[config.mk]
export PLATFORM = asap7
export DESIGN_NAME = bldcm_deadtime
export DESIGN_NICKNAME = d
export VERILOG_FILES = /design/src/rtl/bldcm_deadtime.sv
export SDC_FILE = /design/constraint.sdc
export NUM_CORES = 1
export LEC_CHECK = 0
export BUFFER_PORTS_ARGS = -buffer_cell BUFx2_ASAP7_75t_R
export CAP_MARGIN = 25
export CORE_MARGIN = 1.5
export CORE_UTILIZATION = 55
export CORNER = TC
export DETAILED_ROUTE_END_ITERATION = 10
export HOLD_SLACK_MARGIN = 6.0
export PLACE_DENSITY = 0.75
export SLEW_MARGIN = 40
export SYNTH_ARGS = -nofsm -noshare
export SYNTH_HDL_FRONTEND = slang
export SYNTH_SLANG_ARGS = --single-unit
[constraint.sdc]
# times in ps, capacitances in fF
create_clock -name iClock -period 580 [get_ports iClock]
set_clock_uncertainty 15 [all_clocks]
set_input_delay 116 -clock iClock [delete_from_list [all_inputs] [get_ports iClock]]
set_output_delay 116 -clock iClock [all_outputs]
set_load 5 [all_outputs]
[src/rtl/bldcm_deadtime.sv]
// -----------------------------------------------------------------------------
// bldcm_deadtime
//   Gate-drive conditioner between the BLDC drive core and the inverter gate
//   pins. For each phase (U/V/W) it inserts a programmable dead time whenever
//   drive moves from one side of the half-bridge to the other. It latches a
//   shoot-through fault when both sides of any phase are requested together,
//   and applies a fixed per-pin output polarity.
//
// Ports
//   iClock            system clock, rising edge
//   iReset_n          asynchronous active-low reset
//   iUh..iWl          logical drive requests, active-high
//   iDeadCycles       dead time in cycles, sampled when a counter loads
//   iFaultClear       level; clears the latched fault when no phase requests 11
//   oUh..oWl          physical gate drives (logical value XOR pInvert*)
//   oFault            shoot-through fault latched
//   oFaultPhase       sticky fault source mask {W,V,U}
// -----------------------------------------------------------------------------
module bldcm_deadtime #(
  parameter int   pDeadWidth = 8,
  parameter logic pInvertUh  = 1'b0,
  parameter logic pInvertUl  = 1'b0,
  parameter logic pInvertVh  = 1'b0,
  parameter logic pInvertVl  = 1'b0,
  parameter logic pInvertWh  = 1'b0,
  parameter logic pInvertWl  = 1'b0
) (
  input  logic                  iClock,
  input  logic                  iReset_n,
  input  logic                  iUh,
  input  logic                  iUl,
  input  logic                  iVh,
  input  logic                  iVl,
  input  logic                  iWh,
  input  logic                  iWl,
  input  logic [pDeadWidth-1:0] iDeadCycles,
  input  logic                  iFaultClear,
  output logic                  oUh,
  output logic                  oUl,
  output logic                  oVh,
  output logic                  oVl,
  output logic                  oWh,
  output logic                  oWl,
  output logic                  oFault,
  output logic [2:0]            oFaultPhase
);

  typedef enum logic [1:0] {ST_OFF, ST_ON_H, ST_ON_L} state_t;
  typedef enum logic [1:0] {LAST_NONE, LAST_H, LAST_L, LAST_BOTH} last_t;

  localparam logic [pDeadWidth-1:0] cnt_one = 1;

  // Index 0 = U, 1 = V, 2 = W throughout.
  logic [2:0] req_h;
  logic [2:0] req_l;
  logic [2:0] shoot;
  logic       fault_set;

  assign req_h     = {iWh, iVh, iUh};
  assign req_l     = {iWl, iVl, iUl};
  assign shoot     = req_h & req_l;
  assign fault_set = |shoot;

  state_t                st_q   [3];
  state_t                st_d   [3];
  logic [pDeadWidth-1:0] cnt_q  [3];
  logic [pDeadWidth-1:0] cnt_d  [3];
  last_t                 last_q [3];
  last_t                 last_d [3];
  logic                  fault_q;
  logic                  fault_d;
  logic [2:0]            phase_q;
  logic [2:0]            phase_d;

  // NOTE: every next-state signal takes its hold value first so no path
  // through the case statements leaves a variable unassigned (no latches).
  always_comb begin
    fault_d = fault_q;
    phase_d = phase_q;
    // Setting a fault wins over clearing it on the same edge.
    if (fault_set) begin
      fault_d = 1'b1;
      phase_d = phase_q | shoot;
    end else if (fault_q && iFaultClear) begin
      fault_d = 1'b0;
      phase_d = '0;
    end

    for (int p = 0; p < 3; p++) begin
      st_d[p]   = st_q[p];
      last_d[p] = last_q[p];
      // Free-running saturating countdown; overridden below whenever it loads.
      cnt_d[p]  = (cnt_q[p] != '0) ? cnt_q[p] - cnt_one : '0;

      if (fault_set) begin
        // A fault edge re-arms every phase, including those already off.
        st_d[p]   = ST_OFF;
        cnt_d[p]  = iDeadCycles;
        last_d[p] = LAST_BOTH;
      end else if (fault_q) begin
        // Latched fault (including the clearing edge): gates stay off.
        st_d[p] = ST_OFF;
      end else begin
        unique case ({req_h[p], req_l[p]})
          2'b00: begin
            if (st_q[p] != ST_OFF) begin
              st_d[p]   = ST_OFF;
              cnt_d[p]  = iDeadCycles;
              last_d[p] = (st_q[p] == ST_ON_H) ? LAST_H : LAST_L;
            end
          end
          2'b10: begin
            if (st_q[p] == ST_OFF) begin
              // Same-side re-enable skips the dead time; cnt<=1 means the
              // final dead cycle is being spent on this edge.
              if (last_q[p] == LAST_NONE || last_q[p] == LAST_H ||
                  cnt_q[p] <= cnt_one)
                st_d[p] = ST_ON_H;
            end else if (st_q[p] == ST_ON_L) begin
              st_d[p]   = ST_OFF;
              cnt_d[p]  = iDeadCycles;
              last_d[p] = LAST_L;
            end
          end
          2'b01: begin
            if (st_q[p] == ST_OFF) begin
              if (last_q[p] == LAST_NONE || last_q[p] == LAST_L ||
                  cnt_q[p] <= cnt_one)
                st_d[p] = ST_ON_L;
            end else if (st_q[p] == ST_ON_H) begin
              st_d[p]   = ST_OFF;
              cnt_d[p]  = iDeadCycles;
              last_d[p] = LAST_H;
            end
          end
          default: ; // 11 is handled as a fault above
        endcase
      end
    end
  end

  // NOTE: state registers use non-blocking assignments so every flop samples
  // the pre-edge values regardless of statement order.
  always_ff @(posedge iClock or negedge iReset_n) begin
    if (!iReset_n) begin
      // NOTE: the per-phase arrays are control state, not storage, so every
      // element is reset; outputs must be inactive the instant reset asserts.
      for (int p = 0; p < 3; p++) begin
        st_q[p]   <= ST_OFF;
        cnt_q[p]  <= '0;
        last_q[p] <= LAST_NONE;
      end
      fault_q <= 1'b0;
      phase_q <= '0;
    end else begin
      for (int p = 0; p < 3; p++) begin
        st_q[p]   <= st_d[p];
        cnt_q[p]  <= cnt_d[p];
        last_q[p] <= last_d[p];
      end
      fault_q <= fault_d;
      phase_q <= phase_d;
    end
  end

  // Gate drives decode directly from the state flops; polarity is constant.
  assign oUh = (st_q[0] == ST_ON_H) ^ pInvertUh;
  assign oUl = (st_q[0] == ST_ON_L) ^ pInvertUl;
  assign oVh = (st_q[1] == ST_ON_H) ^ pInvertVh;
  assign oVl = (st_q[1] == ST_ON_L) ^ pInvertVl;
  assign oWh = (st_q[2] == ST_ON_H) ^ pInvertWh;
  assign oWl = (st_q[2] == ST_ON_L) ^ pInvertWl;

  assign oFault      = fault_q;
  assign oFaultPhase = phase_q;

endmodule

# Yosys cells after proc, flatten, opt, wreduce, memory -nomap -nowiden
# Index checks and enable logic that the tools add are counted.
[classes]
n_lt_le_gt_ge = 3
add_sub_neg = 3
div_mod_pow = 0
reduce_logical = 42
shift = 0
n_mux = 88
eq_ne = 49
multipliers = 0
bitwise = 2
[ops]
columns = ["operator", "count"]
rows = [
  ["$mux 8", 24],
  ["$mux 2", 51],
  ["$pmux 8 s3", 3],
  ["$ne 5x5->1 const B", 12],
  ["$ne 3x3->1 const B", 15],
  ["$pmux 2 s3", 6],
  ["$le 8x1->1 const B", 3],
  ["$reduce_bool 8->1", 3],
  ["$sub 8x1->8 const B", 3],
  ["$reduce_and 7->1", 3],
  ["$eq 2x1->1 const B", 9],
  ["$eq 2x2->1 const B", 9],
  ["$logic_not 2->1", 9],
  ["$reduce_and 6->1", 3],
  ["$reduce_bool 5->1", 3],
  ["$logic_or 1x1->1", 12],
  ["$ne 4x4->1 const B", 3],
  ["$reduce_bool 4->1", 3],
  ["$reduce_bool 2->1", 4],
  ["$mux 3", 2],
  ["$and 3x3->3", 1],
  ["$or 3x3->3", 1],
  ["$reduce_or 3->1", 1],
  ["$mux 1", 2],
  ["other kinds (2)", 2],
]
[totals]
latchBits = 0
out_inout_bits = 10
wordCells = 198
regBits = 40
romBits = 0
inputBits = 17
memories = 0
ramBits = 0

# Longest topological paths before layout
# Gate-level depths: netlist (run 1).
[logic_depth]
word_depth = 8
depth_mapped = 8
mapped_depth_nobuf = 5

# Worst setup path after synthesis (run 1)
# No wires, ideal clock.
[synth_path]
kind = "input port to flip-flop"
start = "input port iWl"
end = "register st_q[3] in the netlist's numbering"
arrival_time_ps = 316.8
n_path_buf = 2
slack_ps = 226.6
setup_time_ps = 21.6
required_ps = 543.4
stages = 7
cell_sequence = "BUFx6f > AO22x2 > OR3x1 > BUFx6f > OR5x1 > OAI22x1 > AO32x1"
[synth_via]
elab_chain_cells = 4
word_cells_on_any_way = 10
cone_classes = "eq/ne: 5; mux: 1; bitwise: 1; reduce/logical: 3"
[synth_lines]
columns = ["element", "line_no", "source"]
rows = [
  ["start, declared", "35", "input logic iWl,"],
  ["$and 3x3->3 (*)", "61", "assign shoot = req_h & req_l;"],
  ["$reduce_or 3->1 (*)", "62", "assign fault_set = |shoot;"],
  ["$ne 5x5->1 (no line), or another cell as far along", "n/a", ""],
  ["$reduce_and 6->1 (no line)", "n/a", ""],
  ["end signal, assigned by index", "157", "st_q[p] <= st_d[p];"],
  ["end, declared", "64", "state_t st_q [3];"],
]
# Mark *: on every way between the ends. The rest lies on a longest branch, timed or not.
# A chain may end at the register's enable or synchronous reset.

# Worst setup path after layout (run 1)
[layout_path]
start = "register st_q[1] in the netlist's numbering"
end = "output port oWl"
[layout_via]
elab_chain_cells = 1
[layout_lines]
columns = ["element", "line_no", "source"]
rows = [
  ["$eq 2x2->1", "172", "assign oWl = (st_q[2] == ST_ON_L) ^ pInvertWl;"],
  ["end, declared", "43", "output logic oWl,"],
]
# No other way between the ends.

==> results.py, run 1 <==
metrics = {
    "outcome": {
        "status": "finished clean",
    },
    "sta": {
        "setup_violations": 0,
        "hold_violations": 0,
        "maxSlewViolCount": 0,
        "clock.fmax_mhz": 2870,
        "period_needed_ps": 348,
        "tns_ps": 0,
        "rsz0062_at_grt": "false",
        "relSlewSlack_pct": 71.3,
        "worst_pin_slew_ps": 92.0,
        "period_share_pct": 60.1,
    },
    "clock_tree": {
        "cts_buffers": 5,
        "clk_latency_ps": 54,
        "clk_pin_slew_worst_paths_ps": 35,
        "hold_buffers": 0,
        "h-tree-depth": 2,
        "clock-sinks": 40,
        "clockRootBuffer": "BUFx2",
        "post_cts_resized": 0,
        "cts_tree": "done",
        "post_cts.repair.setup_buffers": 0,
        "cts.path.max_buffers": 2,
    },
    "critical_path": {
        "worstPathArrival_ps": 217,
        "rrSetupSlack_ps": 269,
        "crit_family": "flip-flops",
        "reg2reg_depth": 5,
        "cpMaxStageDelayCell": "DFFASRHQNx1",
        "worst-path-buf-inv": 2,
        "cp_max_fo": 5,
        "critPathLaunchType": "flop",
        "timing.rr.start": "st_q[0]",
        "crit_chain": "INVx1 -> AND2x2 -> BUFx2",
        "reg2reg_to": "cnt_q[6]",
        "critPathRequiredTime_ps": 449,
        "crit_path_end_kind": "primary output",
        "crit_type": "flop to primary output",
        "cpPeakStageDelay_ps": 77,
    },
    "cells_and_area": {
        "final_cell_mix": "DFFASRHQNx1, TIEHIx1, BUFx2",
        "drive_above_1_share_pct": 28.3,
        "area_growth_pct": 15.7,
        "final_net_count": 321,
        "antenna_cells": 0,
    },
    "global_routing": {
        "grt_overflow": 0,
        "grt_pass1_wl_mm": 1.03,
        "first_global_vias": 2176,
        "grt_max_degree": 41,
        "grt_util_all_layers_pct": 6.42,
    },
    "power_and_ir_drop": {
        "power_frac_seq_pct": 46.7,
        "switching_share_pct": 33.5,
        "p_clk_share_pct": 23.0,
        "p_int_mw": 0.124,
        "p_switching_mw": 0.0626,
        "combinationalPowerShare_pct": 30.2,
        "power.total_mw": 0.187,
        "power_leakage_nw": 26.2,
        "p_per_area_nw_per_um2": 4570,
        "peakVddDrop_uv": 1410,
    },
    "run": {
        "cap_viol_max_count": 0,
    },
    "floorplan": {
        "die-height_um": 11.0,
        "rows": 29,
        "core_area_um2": 62.6,
        "io_pins": 27,
        "die_area_um2": 121,
        "die_x_um": 11.0,
        "start_util_pct": 56.4,
    },
    "routing": {
        "wirelength_um": 627,
        "drc": 0,
        "first_pass_iters": 2,
        "vias": 2548,
        "drtAntennaViolNets": 0,
        "drtIter0Drc": 63,
        "avgViaCountPerCell": 7.04,
        "detail_route.wl_per_cell_um": 1.73,
    },
    "hold_path": {
        "hold_class": "input port to async pin",
    },
    "synthesis": {
        "ys_types": 34,
        "yosys_warnings": 1,
        "ys_seq_area_share_pct": 43.0,
        "synth_cells": 237,
        "synth_area_per_cell_um2": 0.149,
        "syn_area_um2": 35.3,
        "ys_ff_latch": 40,
    },
    "place": {
        "place.gp.congestion": 0.536,
        "dpl.hpwl_um": 480,
        "port_buffers": 26,
    },
}
Yosys cell counts, drive strengths merged:
cell type   n  area share (%)
AND2       15             3.7
AND3       13             3.2
AND4        2            0.58
AND5        2             1.2
AO21       21             5.2
AO22       20             7.5
AO31        1            0.66
AO32        3            0.99
AOI21       8             2.6
AOI211      3             1.5
AOI22       1            0.41
BUF         7             2.1
DFFASRHQN  40              43
INV        22             2.8
NAND2       7             1.7
NAND3       1            0.45
NOR2       11             2.7
NOR3        2            0.91
OA21        9             2.6
OA211       3            0.99
OA22        1            0.41
OAI21       1            0.33
OAI22       2            0.83
OR2         5             1.2
OR3        13             3.2
OR4         6             1.7
OR5         3            0.99
TIEHI       1            0.12
XNOR2      12             5.5
XOR2        2            0.91
cell families (layout without fill, tap and decap cells):
family / count (synthesis) / count (layout) / synth area share [%]
and+or+nand+nor: 80 / 80 / 21.7
AOI/OAI and AO/OA: 73 / 73 / 24.0
DFF: 40 / 40 / 43.0
buffers and inverters: 29 / 57 / 4.83
xor gates and xnor gates: 14 / 14 / 6.36
other: 1 / 40 / 0.124
layout make-up:
| cell class | instances | area [µm²] |
|---|---|---|
| Clock buffer | 7 | 0.642 |
| Inverter | 22 | 0.977 |
| Tie cell | 40 | 1.75 |
| Tap cell | 58 | 1.69 |
| Sequential cell | 40 | 15.2 |
| Multi-Input combinational cell | 167 | 18.4 |
| Timing Repair Buffer | 28 | 2.25 |
| Fill cell | 354 | 21.7 |
worst register-to-register path: stages (launching register included):
cell and delay [ps]:
DFFASRHQNx1 88, NAND2x1 44, OA21x2 36, AO21x1 47, NOR2x1 40, AO22x1 38
power groups by stage:
| stage | clock network, mW | logic, mW | registers [mW] |
|---|---|---|---|
| 6_report | 0.0430 | 0.0565 | 0.0873 |
| 5_1_grt | 0.0465 | 0.0591 | 0.0881 |
| 4_1_cts | 0.0434 | 0.0556 | 0.0873 |
| 3_5_place_dp | 0 | 0.0555 | 0.0895 |
| 3_3_place_gp | 0 | 0.0552 | 0.0893 |
| 2_1_floorplan | 0 | 0.0477 | 0.0882 |
worst max path at each step:
stage	start	end	slack, ps	cells past startpoint
after floorplan	iWl	st_q[3]	227	7
after global placement	iWl	st_q[2]	198	6
after detailed placement	iWl	st_q[2]	192	6
after CTS	st_q[1]	oWl	230	3
after global routing	st_q[1]	oWl	221	3
final	st_q[1]	oWl	232	3
per-stage QoR:
stage          hold slack (ps)  instance area, µm²  utilization, %  setup slack, ps  std cells
2_1_floorplan             54.3                37.0               -              227        276
3_3_place_gp              56.9                39.9            63.7              198        353
3_5_place_dp              57.7                39.9            63.7              192        353
4_1_cts                   55.3                40.5            64.7              230        360
5_1_grt                   39.8                40.9            65.3              221        362
6_report                  43.1                40.9            65.3              232        362
per-layer routing:
layer	wire length, µm	vias up	share of wire [%]	global-route usage, %
M6	0	0	0	0
M7	0	-	0	0
M5	29	0	4.6	2.75
M1	-	943	-	-
M4	60	24	9.6	1.61
M3	293	165	47	11.8
M2	245	1416	39	15.3
registers in the layout, indices dropped and copies added, names as in the netlist:
signal and flops:
st_q 6, last_q 6, cnt_q 24, oFault 1, oFaultPhase 3
Power figures use the tool's default switching activity.
==> run 2, diff against run 1 <==
==> constraint.sdc (replaced) <==
# times in ps, capacitances in fF
create_clock -name iClock -period 333 [get_ports iClock]
set_clock_uncertainty 15 [all_clocks]
set_input_delay 66.6 -clock iClock [delete_from_list [all_inputs] [get_ports iClock]]
set_output_delay 66.6 -clock iClock [all_outputs]
set_load 5 [all_outputs]
==> run 2 against run 1 <==
Die area did not move. Non-clock buffer count rose by 9. Sequential share of layout area fell by 0.64 points. Worst hold slack got worse by 27 ps. Sequential power rose by 74%. Via count fell by 1.6%. Count of clock-buffer cells in the layout fell by 2. Register-to-register slack got worse by 230 ps. Global-route usage barely moved. First-iteration DRC count fell by 1.6%. Total power rose by 70%. Routed wire length fell by 0.48%.
==> results.py, run 2 (synthesized netlist as in run 1, its figures left out) <==
metrics = {
    "clock_tree": {
        "clock-sinks": 40,
        "hold_buffers": 0,
        "cts_tree": "done",
        "post_cts.repair.setup_buffers": 0,
        "clk_pin_slew_worst_paths_ps": 36,
        "clk_latency_ps": 53,
        "h-tree-depth": 2,
        "cts_buffers": 5,
        "cts.path.max_buffers": 2,
        "post_cts_resized": 0,
        "clockRootBuffer": "BUFx2",
    },
    "global_routing": {
        "first_global_vias": 2170,
        "grt_util_all_layers_pct": 6.37,
        "grt_pass1_wl_mm": 1.02,
        "grt_overflow": 0,
        "grt_max_degree": 41,
    },
    "power_and_ir_drop": {
        "p_switching_mw": 0.111,
        "power_leakage_nw": 27.1,
        "peakVddDrop_uv": 2410,
        "p_clk_share_pct": 20.1,
        "combinationalPowerShare_pct": 32.0,
        "switching_share_pct": 35.1,
        "p_int_mw": 0.206,
        "p_per_area_nw_per_um2": 7620,
        "power_frac_seq_pct": 47.9,
    },
    "critical_path": {
        "critPathLaunchType": "flop",
        "critPathLaunch": "st_q[4]",
        "crit_type": "flop to primary output",
        "timing.rr.start": "oFault",
        "cp_max_fo": 6,
        "crit_path_end_kind": "primary output",
        "critPathRequiredTime_ps": 251,
        "rrSetupSlack_ps": 39,
        "worstPathArrival_ps": 218,
    },
    "routing": {
        "drtIter0Drc": 62,
        "detail_route.wl_per_cell_um": 1.68,
        "route.m3.wl_um": 297,
        "wl_m4_um": 56,
        "drc": 0,
        "vias": 2507,
        "wirelength_m2_um": 247,
        "drtAntennaViolNets": 0,
        "avgViaCountPerCell": 6.76,
        "first_pass_iters": 4,
        "wirelength_um": 624,
    },
    "hold_path": {
        "min_from": "iDeadCycles[2]",
        "hold_class": "input port to flop",
    },
    "sta": {
        "rsz0062_at_grt": "false",
        "period_needed_ps": 299,
        "clock.fmax_mhz": 3340,
        "worst_pin_slew_ps": 68.1,
        "setup_violations": 0,
        "relSlewSlack_pct": 78.7,
        "maxSlewViolCount": 0,
        "tns_ps": 0,
        "period_share_pct": 89.9,
        "hold_violations": 0,
    },
    "cells_and_area": {
        "final_cells": 371,
        "fillers": 346,
        "drive_above_1_share_pct": 30.4,
        "largest_register_ffs": 24,
        "final_cell_mix": "DFFASRHQNx1, TIEHIx1, BUFx2",
        "largest-register": "cnt_q",
        "fin_util_pct": 66.4,
        "antenna_cells": 0,
        "reg.largest.list": "cnt_q (24), last_q (6), st_q (6)",
        "fin_area_um2": 41.6,
        "area_growth_pct": 17.8,
        "final_net_count": 330,
    },
    "floorplan": {
        "io_pins": 27,
        "core_area_um2": 62.6,
        "die_x_um": 11.0,
        "die-height_um": 11.0,
        "start_util_pct": 56.4,
        "die_area_um2": 121,
        "rows": 29,
    },
    "place": {
        "port_buffers": 26,
        "place.gp.congestion": 0.530,
        "dpl.hpwl_um": 484,
        "place_inst": 360,
        "place_area_um2": 40.5,
    },
    "outcome": {
        "status": "finished clean",
    },
    "run": {
        "cap_viol_max_count": 0,
    },
}
## run 2: worst paths after layout
kind | endpoint | cells past startpoint
min in group asynchronous | oFaultPhase[0] | 3
min reg2reg | st_q[0] | 2
max in group asynchronous | st_q[2] | 4
min | cnt_q[18] | 2
max reg2reg | st_q[3] | 5
max | oUh | 3
## run 2: layout make-up
cell class	count	area, µm²	share of cell area [%]
Timing Repair Buffer	37	3.09	7.44
Sequential cell	40	15.2	36.5
Clock inverter	2	0.146	0.351
Tie cell	40	1.75	4.21
Inverter	22	0.977	2.35
Tap cell	58	1.69	4.07
Clock buffer	5	0.365	0.877
Multi-Input combinational cell	167	18.4	44.2
## run 2: metal layers
metal  global-route usage, %  part of all wire (%)
M2                      15.1                    40
M3                      12.1                    48
M4                      1.87                   9.0
M5                      2.04                   3.7
M6                         0                     0
M7                         0                     0
## run 2: metrics by stage
step | total power, mW | hold slack (ps) | worst slack, ps
after CTS | 0.317 | 14.2 | 32.1
after global routing | 0.330 | 11.6 | 21.9
after detailed placement | 0.255 | 56.0 | 13.6
after global placement | 0.254 | 57.7 | 18.8
after floorplan | 0.237 | 30.4 | 29.0
final | 0.317 | 16.3 | 33.7
## run 2: power by group through the flow
stage	clock network (mW)	logic, mW	registers (mW)
floorplan	0	0.0831	0.154
global placement	0	0.0982	0.155
detailed placement	0	0.0991	0.156
CTS	0.0657	0.0994	0.152
global route	0.0707	0.107	0.153
finish	0.0636	0.101	0.152
## run 2: critical path: stages (launching register included)
cell	delay, ps
DFFASRHQNx1	83
INVx1	29
AND2x2	26
BUFx2	26
